<file path="config.mk">
export PLATFORM = asap7
export DESIGN_NAME = special_merge_flat
export DESIGN_NICKNAME = d
export VERILOG_FILES = /design/src/rtl/special_merge_pkg.sv /design/src/rtl/special_merge_if.sv /design/src/rtl/special_merge_out_reg.sv /design/src/rtl/special_merge.sv /design/src/flat_wrapper.sv
export SDC_FILE = /design/constraint.sdc
export NUM_CORES = 1
export LEC_CHECK = 0
export BUFFER_PORTS_ARGS = -buffer_cell BUFx2_ASAP7_75t_R
export CORE_MARGIN = 2.5
export CORE_UTILIZATION = 44
export CORNER = TC
export DETAILED_ROUTE_END_ITERATION = 6
export GPL_TIMING_DRIVEN = 1
export HOLD_SLACK_MARGIN = 10.0
export PLACE_DENSITY = 0.92
export SETUP_SLACK_MARGIN = 50.0
export SLEW_MARGIN = 30
export SYNTH_ARGS = -nofsm -noshare
export SYNTH_HDL_FRONTEND = slang
export SYNTH_HIERARCHICAL = 1
export SYNTH_MINIMUM_KEEP_SIZE = 0
export SYNTH_SLANG_ARGS = --single-unit
</file>
<file path="constraint.sdc">
# times in ps, capacitances in fF
create_clock -name clk -period 472 [get_ports clk]
set_input_delay 70.8 -clock clk [delete_from_list [all_inputs] [get_ports clk]]
set_output_delay 70.8 -clock clk [all_outputs]
set_load 5 [all_outputs]
</file>
<file path="src/rtl/special_merge_pkg.sv">
// special_pkg: shared types and constants for the special_merge block.
//   state_t   - sequencing FSM states (filter rows vs. ifmap packets)
//   ROW_*     - encodings carried on out_filter_row
//   next_row  - successor of a filter row index, wrapping after the last row
package special_pkg;

    typedef enum logic {
        S_FILTER = 1'b0,
        S_IFMAP  = 1'b1
    } state_t;

    localparam logic [2:0] ROW_NONE  = 3'b000;
    localparam logic [2:0] ROW_FIRST = 3'b001;
    localparam logic [2:0] ROW_LAST  = 3'b101;

    function automatic logic [2:0] next_row(input logic [2:0] row);
        return (row == ROW_LAST) ? ROW_FIRST : row + 3'd1;
    endfunction

endpackage

</file>
<file path="src/rtl/special_merge_if.sv">
// special_merge_if: bundle of all valid/ready channels around special_merge.
//   frow1..frow5 : filter row channels, 5*FILTER_WIDTH bit payload
//   ifmap        : ifmap channel (25 bit data, conv location, 2 bit size)
//   out          : merged packet channel with filter/ifmap flag and row tag
// modport master = traffic source/sink side, modport slave = the merger.
interface special_merge_if #(
    parameter int FILTER_WIDTH = 8
);
    localparam int PW = 5 * FILTER_WIDTH;
    localparam int LW = PW - 27;

    logic          frow1_valid;
    logic          frow1_ready;
    logic [PW-1:0] frow1_data;
    logic          frow2_valid;
    logic          frow2_ready;
    logic [PW-1:0] frow2_data;
    logic          frow3_valid;
    logic          frow3_ready;
    logic [PW-1:0] frow3_data;
    logic          frow4_valid;
    logic          frow4_ready;
    logic [PW-1:0] frow4_data;
    logic          frow5_valid;
    logic          frow5_ready;
    logic [PW-1:0] frow5_data;

    logic          ifmap_valid;
    logic          ifmap_ready;
    logic [24:0]   ifmap_data;
    logic [LW-1:0] ifmap_conv_loc;
    logic [1:0]    ifmap_size;

    logic          out_valid;
    logic          out_ready;
    logic [PW-1:0] out_data;
    logic          out_ifmapb_filter;
    logic [2:0]    out_filter_row;

    modport master (
        output frow1_valid, frow1_data, input frow1_ready,
        output frow2_valid, frow2_data, input frow2_ready,
        output frow3_valid, frow3_data, input frow3_ready,
        output frow4_valid, frow4_data, input frow4_ready,
        output frow5_valid, frow5_data, input frow5_ready,
        output ifmap_valid, ifmap_data, ifmap_conv_loc, ifmap_size,
        input  ifmap_ready,
        input  out_valid, out_data, out_ifmapb_filter, out_filter_row,
        output out_ready
    );

    modport slave (
        input  frow1_valid, frow1_data, output frow1_ready,
        input  frow2_valid, frow2_data, output frow2_ready,
        input  frow3_valid, frow3_data, output frow3_ready,
        input  frow4_valid, frow4_data, output frow4_ready,
        input  frow5_valid, frow5_data, output frow5_ready,
        input  ifmap_valid, ifmap_data, ifmap_conv_loc, ifmap_size,
        output ifmap_ready,
        output out_valid, out_data, out_ifmapb_filter, out_filter_row,
        input  out_ready
    );

endinterface

</file>
<file path="src/rtl/special_merge_out_reg.sv">
// pkt_out_reg: one-entry valid/ready output register.
//   clk, rst_n        - clock, synchronous active-low reset
//   in_valid/in_ready - upstream handshake; in_ready never depends on in_valid
//   in_data           - packet to capture
//   out_valid/out_ready/out_data - downstream handshake and held packet
// A drain and a new capture in the same cycle replace the entry without a
// bubble; with out_ready low the entry is frozen and upstream is blocked.
module pkt_out_reg #(
    parameter int WIDTH = 44
) (
    input  logic             clk,
    input  logic             rst_n,
    input  logic             in_valid,
    output logic             in_ready,
    input  logic [WIDTH-1:0] in_data,
    output logic             out_valid,
    input  logic             out_ready,
    output logic [WIDTH-1:0] out_data
);
    logic             valid_reg;
    logic [WIDTH-1:0] data_reg;

    // Ready is held low during reset so nothing is accepted into a register
    // that is being cleared.
    assign in_ready  = rst_n && (!valid_reg || out_ready);
    assign out_valid = valid_reg;
    assign out_data  = data_reg;

    always_ff @(posedge clk) begin
        if (!rst_n) begin
            valid_reg <= 1'b0;
            data_reg  <= '0;
        end else if (in_ready) begin
            valid_reg <= in_valid;
            if (in_valid) begin
                data_reg <= in_data;
            end
        end
    end

endmodule

</file>
<file path="src/rtl/special_merge.sv">
// special_merge: merges five filter-row channels and one ifmap channel into a
// single tagged packet stream.  Rows are taken strictly in order 1..5, then
// IFMAP_PER_FILTER ifmap packets, then the cycle repeats.
//   clk, rst_n - clock, synchronous active-low reset
//   bus        - special_merge_if slave modport (all channels)
// Output packet = {payload, ifmapb_filter, filter_row}; ifmap payload is
// {ifmap_data, ifmap_conv_loc, ifmap_size}.
module special_merge
    import special_pkg::*;
#(
    parameter int FILTER_WIDTH     = 8,
    parameter int IFMAP_PER_FILTER = 16
) (
    input  logic                 clk,
    input  logic                 rst_n,
    special_merge_if.slave       bus
);
    localparam int PW  = 5 * FILTER_WIDTH;
    localparam int PKW = PW + 4;
    localparam logic [7:0] CNT_LAST = 8'(IFMAP_PER_FILTER - 1);

    state_t     state_reg, state_next;
    logic [2:0] row_idx_reg, row_idx_next;
    logic [7:0] ifmap_cnt_reg, ifmap_cnt_next;

    logic [4:0]    frow_valid;
    logic [4:0]    frow_ready;
    logic [4:0]    row_fire;
    logic [PW-1:0] frow_data [5];

    logic           can_accept;
    logic           ifmap_fire;
    logic           pkt_valid;
    logic [PKW-1:0] pkt_in;
    logic [PKW-1:0] pkt_out;
    logic           out_valid_w;

    assign frow_valid = {bus.frow5_valid, bus.frow4_valid, bus.frow3_valid,
                         bus.frow2_valid, bus.frow1_valid};
    assign frow_data[0] = bus.frow1_data;
    assign frow_data[1] = bus.frow2_data;
    assign frow_data[2] = bus.frow3_data;
    assign frow_data[3] = bus.frow4_data;
    assign frow_data[4] = bus.frow5_data;

    assign bus.frow1_ready = frow_ready[0];
    assign bus.frow2_ready = frow_ready[1];
    assign bus.frow3_ready = frow_ready[2];
    assign bus.frow4_ready = frow_ready[3];
    assign bus.frow5_ready = frow_ready[4];

    // Readies are built only from state and the output register's ability to
    // take a packet, so no valid ever loops back to its own ready.  Rows that
    // arrive early simply see ready low until their turn.
    for (genvar gi = 0; gi < 5; gi++) begin : g_row
        assign frow_ready[gi] = can_accept && (state_reg == S_FILTER) &&
                                (row_idx_reg == 3'(gi + 1));
        assign row_fire[gi]   = frow_valid[gi] && frow_ready[gi];
    end

    assign bus.ifmap_ready = can_accept && (state_reg == S_IFMAP);
    assign ifmap_fire      = bus.ifmap_valid && bus.ifmap_ready;

    always_ff @(posedge clk) begin
        if (!rst_n) begin
            state_reg     <= S_FILTER;
            row_idx_reg   <= ROW_FIRST;
            ifmap_cnt_reg <= '0;
        end else begin
            state_reg     <= state_next;
            row_idx_reg   <= row_idx_next;
            ifmap_cnt_reg <= ifmap_cnt_next;
        end
    end

    always_comb begin
        state_next     = state_reg;
        row_idx_next   = row_idx_reg;
        ifmap_cnt_next = ifmap_cnt_reg;
        pkt_valid      = 1'b0;
        pkt_in         = '0;

        case (state_reg)
            S_FILTER: begin
                // At most one row_fire bit can be set: only the current row
                // has its ready asserted.
                for (int k = 0; k < 5; k++) begin
                    if (row_fire[k]) begin
                        pkt_valid = 1'b1;
                        pkt_in    = {frow_data[k], 1'b1, row_idx_reg};
                    end
                end
                if (pkt_valid) begin
                    row_idx_next = next_row(row_idx_reg);
                    if (row_idx_reg == ROW_LAST) begin
                        state_next     = S_IFMAP;
                        ifmap_cnt_next = '0;
                    end
                end
            end
            S_IFMAP: begin
                if (ifmap_fire) begin
                    pkt_valid = 1'b1;
                    pkt_in    = {bus.ifmap_data, bus.ifmap_conv_loc,
                                 bus.ifmap_size, 1'b0, ROW_NONE};
                    if (ifmap_cnt_reg == CNT_LAST) begin
                        state_next     = S_FILTER;
                        ifmap_cnt_next = '0;
                        row_idx_next   = ROW_FIRST;
                    end else begin
                        ifmap_cnt_next = ifmap_cnt_reg + 8'd1;
                    end
                end
            end
            default: begin
                state_next = S_FILTER;
            end
        endcase
    end

    pkt_out_reg #(
        .WIDTH(PKW)
    ) u_out_reg (
        .clk       (clk),
        .rst_n     (rst_n),
        .in_valid  (pkt_valid),
        .in_ready  (can_accept),
        .in_data   (pkt_in),
        .out_valid (out_valid_w),
        .out_ready (bus.out_ready),
        .out_data  (pkt_out)
    );

    assign bus.out_valid = out_valid_w;
    assign {bus.out_data, bus.out_ifmapb_filter, bus.out_filter_row} = pkt_out;

endmodule
</file>
<file path="src/flat_wrapper.sv">
// flat-port wrapper written by rule: the top's interface ports become plain ports
module special_merge_flat import special_pkg::*;
#(
    parameter int FILTER_WIDTH     = 8,
    parameter int IFMAP_PER_FILTER = 16
)
  (clk, rst_n, bus_frow1_valid, bus_frow1_data, bus_frow1_ready, bus_frow2_valid, bus_frow2_data, bus_frow2_ready, bus_frow3_valid, bus_frow3_data, bus_frow3_ready, bus_frow4_valid, bus_frow4_data, bus_frow4_ready, bus_frow5_valid, bus_frow5_data, bus_frow5_ready, bus_ifmap_valid, bus_ifmap_data, bus_ifmap_conv_loc, bus_ifmap_size, bus_ifmap_ready, bus_out_valid, bus_out_data, bus_out_ifmapb_filter, bus_out_filter_row, bus_out_ready);
  special_merge_if #(.FILTER_WIDTH(FILTER_WIDTH)) bus_i ();
  input  logic clk;
  input  logic rst_n;
  input wire logic [$bits(bus_i.frow1_valid)-1:0] bus_frow1_valid;
  input wire logic [$bits(bus_i.frow1_data)-1:0] bus_frow1_data;
  output wire logic [$bits(bus_i.frow1_ready)-1:0] bus_frow1_ready;
  input wire logic [$bits(bus_i.frow2_valid)-1:0] bus_frow2_valid;
  input wire logic [$bits(bus_i.frow2_data)-1:0] bus_frow2_data;
  output wire logic [$bits(bus_i.frow2_ready)-1:0] bus_frow2_ready;
  input wire logic [$bits(bus_i.frow3_valid)-1:0] bus_frow3_valid;
  input wire logic [$bits(bus_i.frow3_data)-1:0] bus_frow3_data;
  output wire logic [$bits(bus_i.frow3_ready)-1:0] bus_frow3_ready;
  input wire logic [$bits(bus_i.frow4_valid)-1:0] bus_frow4_valid;
  input wire logic [$bits(bus_i.frow4_data)-1:0] bus_frow4_data;
  output wire logic [$bits(bus_i.frow4_ready)-1:0] bus_frow4_ready;
  input wire logic [$bits(bus_i.frow5_valid)-1:0] bus_frow5_valid;
  input wire logic [$bits(bus_i.frow5_data)-1:0] bus_frow5_data;
  output wire logic [$bits(bus_i.frow5_ready)-1:0] bus_frow5_ready;
  input wire logic [$bits(bus_i.ifmap_valid)-1:0] bus_ifmap_valid;
  input wire logic [$bits(bus_i.ifmap_data)-1:0] bus_ifmap_data;
  input wire logic [$bits(bus_i.ifmap_conv_loc)-1:0] bus_ifmap_conv_loc;
  input wire logic [$bits(bus_i.ifmap_size)-1:0] bus_ifmap_size;
  output wire logic [$bits(bus_i.ifmap_ready)-1:0] bus_ifmap_ready;
  output wire logic [$bits(bus_i.out_valid)-1:0] bus_out_valid;
  output wire logic [$bits(bus_i.out_data)-1:0] bus_out_data;
  output wire logic [$bits(bus_i.out_ifmapb_filter)-1:0] bus_out_ifmapb_filter;
  output wire logic [$bits(bus_i.out_filter_row)-1:0] bus_out_filter_row;
  input wire logic [$bits(bus_i.out_ready)-1:0] bus_out_ready;
  assign bus_i.frow1_valid = bus_frow1_valid;
  assign bus_i.frow1_data = bus_frow1_data;
  assign bus_frow1_ready = bus_i.frow1_ready;
  assign bus_i.frow2_valid = bus_frow2_valid;
  assign bus_i.frow2_data = bus_frow2_data;
  assign bus_frow2_ready = bus_i.frow2_ready;
  assign bus_i.frow3_valid = bus_frow3_valid;
  assign bus_i.frow3_data = bus_frow3_data;
  assign bus_frow3_ready = bus_i.frow3_ready;
  assign bus_i.frow4_valid = bus_frow4_valid;
  assign bus_i.frow4_data = bus_frow4_data;
  assign bus_frow4_ready = bus_i.frow4_ready;
  assign bus_i.frow5_valid = bus_frow5_valid;
  assign bus_i.frow5_data = bus_frow5_data;
  assign bus_frow5_ready = bus_i.frow5_ready;
  assign bus_i.ifmap_valid = bus_ifmap_valid;
  assign bus_i.ifmap_data = bus_ifmap_data;
  assign bus_i.ifmap_conv_loc = bus_ifmap_conv_loc;
  assign bus_i.ifmap_size = bus_ifmap_size;
  assign bus_ifmap_ready = bus_i.ifmap_ready;
  assign bus_out_valid = bus_i.out_valid;
  assign bus_out_data = bus_i.out_data;
  assign bus_out_ifmapb_filter = bus_i.out_ifmapb_filter;
  assign bus_out_filter_row = bus_i.out_filter_row;
  assign bus_i.out_ready = bus_out_ready;
  special_merge #(.FILTER_WIDTH(FILTER_WIDTH), .IFMAP_PER_FILTER(IFMAP_PER_FILTER)) u_core (.clk(clk), .rst_n(rst_n), .bus(bus_i));
endmodule
</file>
==> results of run 1 <==
## synthesized netlist by cell type
cell	n
AND2x2	7
AND2x4	1
AND3x1	9
AND3x2	1
AND3x4	1
AND4x1	4
AND4x2	4
AO21x1	44
AO221x1	33
AO221x2	7
AO222x2	40
AO32x2	1
AOI21x1	1
AOI22x1	2
BUFx2	21
BUFx3	10
BUFx4f	2
BUFx6f	8
DFFHQNx1	57
INVx1	52
NAND2x1	44
NAND3x1	2
NOR2x1	4
NOR3x1	1
OA211x2	45
OA21x2	9
OAI21x1	4
OR2x2	4
OR3x1	5
OR4x1	3
OR5x1	1
XNOR2x2	1
XOR2x2	2
## area by class of cell
| class | instances | area [µm²] | area share [%] |
|---|---|---|---|
| clock buffers | 16 | 1.910 | 2.414 |
| inverters | 52 | 2.274 | 2.875 |
| multi-input cells | 280 | 33.05 | 41.77 |
| flip-flops and latches | 57 | 16.62 | 21.01 |
| well taps | 80 | 2.333 | 2.948 |
| repair buffers | 310 | 22.93 | 28.98 |
## power by group through the flow
stage	registers [mW]	logic (mW)	clock network [mW]
after detailed placement	0.210	0.246	0
after global placement	0.209	0.242	0
after floorplan	0.206	0.184	0
after CTS	0.204	0.247	0.125
final	0.204	0.249	0.124
after global routing	0.205	0.260	0.129
## how the worst max path moves through the flow
| stage | depth (start not counted) | to | slack [ps] | start |
|---|---|---|---|---|
| finish | 9 | u_core/u_out_reg/out_data[17]$_SDFFE_PN0P_ | 63 | u_core/u_out_reg/out_valid$_SDFFE_PN0P_ |
| global route | 9 | u_core/u_out_reg/out_data[16]$_SDFFE_PN0P_ | 49 | u_core/u_out_reg/out_valid$_SDFFE_PN0P_ |
| CTS | 9 | u_core/u_out_reg/out_data[13]$_SDFFE_PN0P_ | 70 | u_core/u_out_reg/out_valid$_SDFFE_PN0P_ |
| detailed placement | 10 | u_core/u_out_reg/out_data[38]$_SDFFE_PN0P_ | 47 | bus_out_ready |
| global placement | 10 | u_core/u_out_reg/out_data[38]$_SDFFE_PN0P_ | 55 | bus_out_ready |
| floorplan | 11 | u_core/u_out_reg/out_data[31]$_SDFFE_PN0P_ | 71 | rst_n |
## cell families after synthesis
kind of cell / after synthesis
AOI/OAI and AO/OA: 186
xor gates and xnor gates: 3
buffers and inverters: 93
DFF: 57
and+or+nand+nor: 91
## stage by stage
step                      setup WS (ps)  instances  cell area [µm²]
final                             62.96        795            79.13
after global routing              48.58        795            79.13
after CTS                         69.94        792            78.80
after detailed placement          46.50        776            76.89
after global placement            55.31        776            76.89
after floorplan                   70.56        430            55.75
## worst register-to-register path: cells and delay by family, from the launching register on
family                 cells  stage delay (ps)
AO/OA/AOI/OAI              3               95
buffers and inverters      1               35
flip-flops                 1               67
AND/OR/NAND/NOR            5              207
## per-layer routing
layer	GRT usage, %	vias to the layer above	wire, µm
M1	-	2239	-
M2	16.60	3073	633
M3	17.40	631	945
M4	7.854	215	420
M5	8.838	0	358
M6	0	0	0
M7	0	-	0
## what timing repair did
action                                 CTS  global route
setup buffers                            0             3
setup endpoints to repair                0            22
resized for setup                        0             1
endpoints found under the hold margin    0             0
==> results.md, run 1 <==
- Synth area leader: DFFHQNx1
- Synthesized area: approximately 56 µm²
- Mapped Cells: 430
- Initial Util: 46.18%
- Lkg Pwr: 75.23 nW
- Xor and xnor area share after synthesis: less than 1%
- H-tree depth: 3
- CP max stage delay: between 60 and 70 ps
- Share of layout cells above drive strength 1: a little over three fifths
- WHS Endpoint: u_core/u_out_reg/out_valid$_SDFFE_PN0P_
- Clk pwr share: around a fifth
- Setup violators final: 0
- Root Buffer: BUFx4
- Vias in the first global route: a little under 6000
- HP Start: bus_out_ready
- Most frequent cells in the layout: BUFx2, DFFHQNx1, INVx1
- FILL cells: ~580
- CP arrival: 464 ps
- Iteration-0 DRC Markers: 223
- Grt ovf: 0
- Adder-Cell Fraction of Synth Area: 0%
- Die Area: approximately 260 µm²
- HPWL after DPL: 1908 µm
- Die H: 16.26 µm
- Number of synthesized register bits: 57
- Mapped Nets: 679
- Pre-antenna DRT Iters: 4
- Largest net degree at the start of global routing: 88
- RR Startpoint: u_core/u_out_reg/out_valid$_SDFFE_PN0P_
- RSZ-0062 raised after global routing: no
- Final hold slack: ~46 ps
- Switching share of power: between 30% and 40%
- Final Util: around 66%
- Reg-to-Reg End: u_core/u_out_reg/out_data[17]$_SDFFE_PN0P_
- Crit path kind: reg -> reg
- Final setup TNS: 0 ps
- Area growth syn-to-layout: 41.92%
- Critical path peak fanout: between 80 and 90
- Critical path's top delay family: simple AND/OR/NAND/NOR gates
- # DRC: 0
- Worst Hold Class: in -> reg
- Max Cap Violations: 0
- CTS max path bufs: 2
- Syn_area_per_cell: ~0.13 µm²
- Total power: 0.5770 mW
- Final period util: about 87%
- CP Capture Type: register
- Setup Skew: ~3.3 ps
- Total GRT Usage: around a tenth
- First-pass GRT wire length: 3324 µm
- Internal: 0.3809 mW
- Clock transition at path regs: around 20 ps
- Die width: between 15 and 20 µm
- Max rail drop VDD: about 4.0 mV
- Final Hold Vio Count: 0
- Largest family of logic cells by synthesized area: compound AO/OA/AOI/OAI gates
- Cell variety after synth: 33
- Fin crit period: just over 400 ps
- Routed wire length: 2357 µm
- Final ANT Viol Nets: 0
- WL/cell: approximately 3.0 µm
- Final-report max-slew violation count: 0
- Clock Latency Late Sink: between 50 and 60 ps
- Worst endpoint required time: 527 ps
- Area share of the largest cell type after synthesis: 29.81%
- Sequential Power Share: 35.3%
- Layout net count: between 900 and 1000
- Io pins: 300
- Port Buffer Count: 299
- Cell Rows: 40
- WP buf/inv: 1
- Status: completed
- CTS buffer count: 9
- Slew headroom: about 62%
- Routed vias: between 6000 and 7000
- CTS tree: built
- FMAX: between 2 and 2.5 GHz
- Yosys Warn Count: 34
- Antenna cell count: 0
- GP Congestion: between 0.5 and 0.6
- Worst hold path cell count: 3
- Worst Max-Slew Pin Slew: approximately 120 ps
- CP Cell Sequence: OA21x2, AND3x4, AND4x2, OR5x1, OR2x2, OAI21x1, BUFx12f, NAND2x1, OA211x2
- Complex-gate fraction of the synthesized area: 42.97%
- Largest register FFs: 44
- Power share of the combinational group: a little over two fifths
- Crit start category: register
- Core Region: ~120 µm²
- Net Switching: 0.1961 mW
- Cells on worst reg2reg path: 9
- Sequential fraction of the synthesis area: 29.81%
- Top cells by area, synth: DFFHQNx1, AO222x2, OA211x2
- Hold-fix buffers at CTS: 0
- Simple-Gate Fraction of Synth Area: between 15 and 20%
- Via density: 7.746
- Pwr per Cell Area: between 7000 and 8000 nW/µm²
- CTS sink cnt: 57
- R2R Setup Slk: approximately 63 ps
- Most common cell after layout, fill and taps aside: BUFx2
- Slowest cell on the critical path: DFFHQNx1
Note: power is estimated with default switching activity, not from simulation.
==> inputs of run 2 (changes only) <==
--- a/config.mk
+++ b/config.mk
@@ -5,9 +5,10 @@
 export SDC_FILE = /design/constraint.sdc
 export NUM_CORES = 1
 export LEC_CHECK = 0
+export ABC_AREA = 1
 export BUFFER_PORTS_ARGS = -buffer_cell BUFx2_ASAP7_75t_R
 export CORE_MARGIN = 2.5
-export CORE_UTILIZATION = 44
+export CORE_UTILIZATION = 47
 export CORNER = TC
 export DETAILED_ROUTE_END_ITERATION = 6
 export GPL_TIMING_DRIVEN = 1
==> run 2 against run 1 <==
Net effect:
- power is 17% lower
- sequential power is 22% lower
- clock-buffer cell count is 2 lower
- combinational power down 37%
- design area grew 18%
==> results.md, run 2 <==
- CP arrival: 343 ps (-121 ps)
- Final ANT Viol Nets: 0 (unchanged)
- Area taken by multi-input logic gates: 43.03 µm² (+30%)
- Most frequent cells in the layout: BUFx2, INVx1, OAI21x1
- Cells on worst reg2reg path: 10 (+1)
- Iteration-0 DRC Markers: 235 (+5.4%)
- RR Startpoint: u_core/u_out_reg/out_valid$_SDFFE_PN0P_
- Worst Hold Class: in -> reg
- Final period util: 87.59% (+0.93 points)
- WHS Endpoint: u_core/row_idx_reg[0]$_SDFFE_PN1P_
- Largest register FFs: 44 (unchanged)
- Critical path peak fanout: 14 (-84%)
- Total GRT Usage: 10.96% (+0.85 points)
- Final setup TNS: 0 ps (unchanged)
- Vias in the first global route: 6980 (+18%)
- Synthesized area: 69.72 µm² (+25%)
- Setup Skew: 3.734 ps (+0.4707 ps)
- Via density: 7.625 (-1.6%)
- Initial Util: 48.52% (+2.3 points)
- Storage cell area: 16.62 µm² (unchanged)
- HPWL after DPL: 2290 µm (+20%)
- Number of synthesized register bits: 57 (unchanged)
- Final Hold Vio Count: 0 (unchanged)
- Area share of the largest cell type after synthesis: 23.84% (-6.0 points)
- Yosys Warn Count: 34 (unchanged)
- Clock Latency Late Sink: 62 ps (+2 ps)
- Routed wire length: 2826 µm (+20%)
- Post-Place Cell Area: 90.66 µm² (+18%)
- Reg-to-Reg End: u_core/u_out_reg/out_data[14]$_SDFFE_PN0P_
- Area growth syn-to-layout: 33.88%
- Synth cell count leaders: INVx1, OAI21x1, AO32x1
- Post-layout instance area: 93.34 µm² (+18%)
- Clock transition at path regs: 22 ps (+2 ps)
- R2R Setup Slk: 72 ps (+9 ps)
- Io pins: 300 (unchanged)
- Pre-antenna DRT Iters: 4 (unchanged)
- Antenna cell count: 0 (unchanged)
- Slew headroom: 36.19% (-26 points)
- Routed vias: 7511 (+22%)
- Total power: 0.4787 mW (-17%)
- Worst Max-Slew Pin Slew: 204.2 ps (+82.29 ps)
- CTS max path bufs: 2 (unchanged)
- FFs w/ async S/R, synth: 0% (unchanged)
- Worst hold path cell count: 2 (-1)
- CP Capture Type: output pin
- Hold-fix buffers at CTS: 0 (unchanged)
- Die Area: 295.1 µm² (+12%)
- Crit path kind: reg -> out
- Max rail drop VDD: 2.685 mV (-32%)
- CTS sink cnt: 57 (unchanged)
- Mapped Nets: 866 (+28%)
- Cell Rows: 44 (+10%)
- H-tree depth: 3 (unchanged)
- Cell variety after synth: 28 (-15%)
- HP Start: rst_n
- Sequential fraction of the synthesis area: 23.84% (-6.0 points)
- CTS buffer count: 9 (unchanged)
- Fin crit period: 413.4 ps (+4.381 ps)
- Pwr per Cell Area: 5128 nW/µm² (-30%)
- Post-synth top flop: DFFHQNx1
- Status: completed
- Die H: 17.18 µm (+5.7%)
- Max Cap Violations: 0 (unchanged)
- Syn_area_per_cell: 0.1130 µm² (-13%)
- CTS tree: built
- Top cells by area, synth: DFFHQNx1, OAI21x1, AO32x1
- RSZ-0062 raised after global routing: yes
- WL/cell: 2.869 µm (-3.2%)
- Layout net count: 1141 (+19%)
- Synth area leader: DFFHQNx1
- Mapped Cells: 617 (+43%)
- Share of layout cells above drive strength 1: 40.80% (-22 points)
- Port Buffer Count: 299 (unchanged)
- FMAX: 2.419 GHz (-1.1%)
- Grt ovf: 0 (unchanged)
- Worst endpoint required time: 401 ps (-126 ps)
- Lkg Pwr: 90.64 nW (+20%)
- FILL cells: 848 (+47%)
- Crit start category: register
- Largest net degree at the start of global routing: 45 (-49%)
- Final-report max-slew violation count: 0 (unchanged)
- Setup violators final: 0 (unchanged)
- Core Region: 143.7 µm² (+19%)
- First-pass GRT wire length: 4019 µm (+21%)
- # DRC: 0 (unchanged)
- Post-CTS setup buffers: 0 (unchanged)
- GP Congestion: 0.5718 (-2.7%)
- Most common cell after layout, fill and taps aside: BUFx2
- Die width: 17.18 µm (+5.7%)
- Root Buffer: BUFx4
- Most numerous cell in the Yosys netlist: INVx1
[run 2: cell types whose count changed after synthesis, sizes merged, moves of 21 or more]
| cell | delta |
|---|---|
| NAND2 | -30 |
| INV | +62 |
| AO32 | +60 |
| OA211 | -44 |
| AO221 | -40 |
| AO222 | -40 |
| NOR2 | +54 |
| AND3 | +25 |
| AO22 | +39 |
| OAI21 | +89 |
| OR3 | +21 |
| AO21 | -30 |
[run 2: metrics by stage]
stage          instances  setup slack, ps  hold WS [ps]  util, %
4_1_cts              984            58.15         31.87    64.89
3_3_place_gp         968            62.11         60.28    63.09
2_1_floorplan        617            78.25         58.60        -
6_report             985            58.58         33.12    64.96
3_5_place_dp         968            54.28         62.69    63.09
5_1_grt              985            47.40         30.80    64.96
[run 2: power by group]
group / switching (mW) / internal, mW / leakage [nW] / total (mW)
Clock: 0.0613 / 0.100 / 3.54 / 0.162
Combinational: 0.0914 / 0.0662 / 74.6 / 0.158
Sequential: 0.00629 / 0.153 / 12.5 / 0.159
[run 2: routing by layer]
layer	vias to the layer above	share of wire (%)	GRT usage (%)	wire, µm
M1	2725	-	-	-
M2	3680	30	20.77	859
M3	859	40	19.00	1134
M4	245	17	6.618	476
M5	2	13	7.954	356
M6	0	0	0	0
M7	-	0	0	0
[run 2: timing repair]
item / 4_1_cts / 5_1_grt
cloned: 0 / 1
resized for setup: 1 / 0
endpoints found under the hold margin: 0 / 0
pin swaps: 0 / 1
endpoints found under the setup margin: 1 / 1
[run 2: critical path, cell delays in order, from the launching register on]
cell and delay (ps):
DFFHQNx1 63, INVx2 18, AOI21x1 34, NAND3x1 64
NOR2x1 28, BUFx3 34, BUFx2 35
[run 2: area by class of cell]
cell class                 count  area share [%]
clock buffer                  14           2.484
multi-input combinational    395           46.09
clock inverter                 2          0.2343
sequential                    57           17.81
tap                           88           2.749
inverter                     114           5.530
timing repair buffer         315           25.10
[run 2: cells by family (layout without fill, tap and decap cells)]
logic type | count (synthesis) | after routing | share of synthesized area, %
AOI/OAI and AO/OA | 220 | 220 | 37.12
and+or+nand+nor | 174 | 175 | 24.38
buffers and inverters | 166 | 445 | 14.66
DFF | 57 | 57 | 23.84
[run 2: worst max-delay path by stage]
stage,from,to,cells after the start
final,u_core/u_out_reg/out_valid$_SDFFE_PN0P_,bus_frow1_ready,6
after global routing,u_core/u_out_reg/out_valid$_SDFFE_PN0P_,bus_frow1_ready,6
after CTS,u_core/u_out_reg/out_valid$_SDFFE_PN0P_,bus_frow4_ready,5
after detailed placement,rst_n,u_core/u_out_reg/out_data[23]$_SDFFE_PN0P_,12
after global placement,rst_n,u_core/u_out_reg/out_data[23]$_SDFFE_PN0P_,12
after floorplan,u_core/u_out_reg/out_valid$_SDFFE_PN0P_,u_core/u_out_reg/out_data[0]$_SDFFE_PN0P_,11
==> inputs of run 3 (changes only) <==
--- a/config.mk
+++ b/config.mk
@@ -8,12 +8,12 @@
 export ABC_AREA = 1
 export BUFFER_PORTS_ARGS = -buffer_cell BUFx2_ASAP7_75t_R
 export CORE_MARGIN = 2.5
-export CORE_UTILIZATION = 47
+export CORE_UTILIZATION = 31
 export CORNER = TC
 export DETAILED_ROUTE_END_ITERATION = 6
 export GPL_TIMING_DRIVEN = 1
 export HOLD_SLACK_MARGIN = 10.0
-export PLACE_DENSITY = 0.92
+export PLACE_DENSITY = 0.68
 export SETUP_SLACK_MARGIN = 50.0
 export SLEW_MARGIN = 30
 export SYNTH_ARGS = -nofsm -noshare
==> run 3 against run 2 <==
Net effect:
- global-route usage down 2.4 points
- first-iteration DRC count up 3.0%
- sequential cell count unchanged
- clock power down 7%
- final cell count up 2.4%
- critical endpoint unchanged
- register-to-register slack better by 4 ps
- critical path type unchanged
==> results.md, run 3 (same netlist as run 2, synthesis figures left out) <==
- Final ANT Viol Nets: 0 (unchanged)
- Clock transition at path regs: 22 ps (about the same)
- Largest register FFs: 44 (unchanged)
- Hold-fix buffers at CTS: 0 (unchanged)
- RSZ-0062 raised after global routing: no
- Power share of the combinational group: 33.9% (+1.0 points)
- Core Region: 218.1 µm² (+52%)
- Via density: 7.166 (-6.0%)
- Worst Hold Class: in -> reg
- Area taken by multi-input logic gates: 43.13 µm² (+0.24%)
- RR Startpoint: u_core/u_out_reg/out_valid$_SDFFE_PN0P_
- Crit. Startpoint: u_core/u_out_reg/out_valid$_SDFFE_PN0P_
- # DRC: 0 (unchanged)
- Most common cell after layout, fill and taps aside: BUFx2
- Clk pwr share: 32.1% (-1.7 points)
- Worst Max-Slew Pin Slew: 225.8 ps (+21.63 ps)
- Setup Skew: 4.154 ps (+0.4204 ps)
- CP Capture Type: output pin
- Cell Rows: 54 (+23%)
- Routed vias: 7230 (-3.7%)
- Layout net count: 1145 (+0.35%)
- Area growth syn-to-layout: 35.24%
- HPWL after DPL: 2422 µm (+5.7%)
- Lkg Pwr: 91.00 nW (+0.40%)
- Max rail drop VDD: 1.965 mV (-27%)
- R2R Setup Slk: 76 ps (+4 ps)
- CTS max path bufs: 2 (unchanged)
- FMAX: 2.467 GHz (+2.0%)
- Post-layout instance area: 94.29 µm² (+1.0%)
- Largest net degree at the start of global routing: 45 (unchanged)
- Cells on worst reg2reg path: 12 (+2)
- Final-report max-slew violation count: 0 (unchanged)
- Status: completed
- Sequential Power Share: 34.0% (+0.7 points)
- Reg-to-Reg End: u_core/u_out_reg/out_data[12]$_SDFFE_PN0P_
- Slew headroom: 29.43% (-6.8 points)
- CTS sink cnt: 57 (unchanged)
- Pwr per Cell Area: 4986 nW/µm² (-2.8%)
- Crit start category: register
- First-pass GRT wire length: 4178 µm (+4.0%)
- Die H: 20.00 µm (+16%)
- Internal: 0.3154 mW (-1.3%)
- Total GRT Usage: 8.569% (-2.4 points)
- CP arrival: 334 ps (-8 ps)
- FILL cells: 1191 (+40%)
- Switching share of power: 32.90% (-0.32 points)
- Final setup TNS: 0 ps (unchanged)
- CTS buffer count: 9 (unchanged)
- Pre-antenna DRT Iters: 4 (unchanged)
- Storage cell area: 16.62 µm² (unchanged)
- Post-Place Cell Area: 91.36 µm² (+0.77%)
- Port Buffer Count: 299 (unchanged)
- Net Switching: 0.1547 mW (-2.7%)
- Root Buffer: BUFx4
- Initial Util: 31.97% (-17 points)
- Most frequent cells in the layout: BUFx2, INVx1, OAI21x1
- Fin crit period: 405.3 ps (-8.135 ps)
- Die width: 20.00 µm (+16%)
- Iteration-0 DRC Markers: 242 (+3.0%)
- Setup violators final: 0 (unchanged)
- Grt ovf: 0 (unchanged)
- Clock Latency Late Sink: 63 ps (about the same)
- Die Area: 399.8 µm² (+35%)
- CTS tree: built
- Worst endpoint required time: 401 ps (about the same)
- H-tree depth: 3 (unchanged)
- Antenna cell count: 0 (unchanged)
- Vias in the first global route: 6649 (-4.7%)
- Critical path peak fanout: 24 (+10)
- Final period util: 85.87% (-1.7 points)
- Share of layout cells above drive strength 1: 41.40% (+0.60 points)
- Io pins: 300 (unchanged)
- Final Hold Vio Count: 0 (unchanged)
- Worst Setup EP: bus_frow1_ready
- HP Start: rst_n
- Routed wire length: 2985 µm (+5.6%)
- Max Cap Violations: 0 (unchanged)
- GP Congestion: 0.5772 (+0.94%)
- WL/cell: 2.958 µm (+3.1%)
- Crit path kind: reg -> out
==> run 3: final cells by class <==
| type | instances | area share, % |
|---|---|---|
| clock buffers | 15 | 2.428 |
| clock inverters | 1 | 0.07732 |
| inverters | 114 | 5.474 |
| multi-input cells | 394 | 45.74 |
| flip-flops and latches | 57 | 17.63 |
| well taps | 108 | 3.340 |
| repair buffers | 320 | 25.31 |
==> run 3: power groups by stage <==
stage | sequential (mW) | combinational [mW] | clock (mW)
after floorplan | 0.163 | 0.110 | 0
after global placement | 0.165 | 0.157 | 0
after detailed placement | 0.165 | 0.157 | 0
after CTS | 0.160 | 0.158 | 0.153
after global routing | 0.160 | 0.166 | 0.158
final | 0.160 | 0.159 | 0.151
==> run 3: through the flow <==
step                      hold slack, ps  instances  worst slack [ps]  utilization (%)  total power [mW]
after CTS                          29.25       1006             50.98            43.06            0.4712
after floorplan                    58.60        617             78.25                -            0.2732
final                              30.68       1009             66.71            43.23            0.4701
after global placement             60.33        990             51.37            41.89            0.3226
after detailed placement           61.09        990             45.93            41.89            0.3225
after global routing               27.97       1009             52.92            43.23            0.4847
==> run 3: critical path, stage by stage, from the launching register on <==
cell and delay, ps:
DFFHQNx1 61, INVx2 17, AOI21x1 28, NAND3x2 42, NOR2x2 30, BUFx3 44
BUFx2 40
==> run 3: worst min-delay path by stage <==
stage / to / slack [ps] / cells after the start
2_1_floorplan: u_core/ifmap_cnt_reg[2]$_SDFFE_PN0P_ / 59 / 1
3_3_place_gp: u_core/ifmap_cnt_reg[2]$_SDFFE_PN0P_ / 60 / 1
3_5_place_dp: u_core/ifmap_cnt_reg[2]$_SDFFE_PN0P_ / 61 / 1
4_1_cts: u_core/row_idx_reg[0]$_SDFFE_PN1P_ / 29 / 2
5_1_grt: u_core/row_idx_reg[0]$_SDFFE_PN1P_ / 28 / 2
6_report: u_core/row_idx_reg[0]$_SDFFE_PN1P_ / 31 / 2
==> run 3: what timing repair did <==
item / in CTS / in global routing
pin swaps: 1 / 2
setup endpoints to repair: 2 / 3
resized for setup: 2 / 1
setup buffers: 0 / 3
==> run 3: routing by layer <==
metal  vias to the layer above  track usage [%]  wire length [µm]
M1                        2731                -                 -
M2                        3672            17.13              1020
M3                         646            13.63              1130
M4                         181            6.487               516
M5                           0            5.600               318
M6                           0                0                 0
M7                           -                0                 0
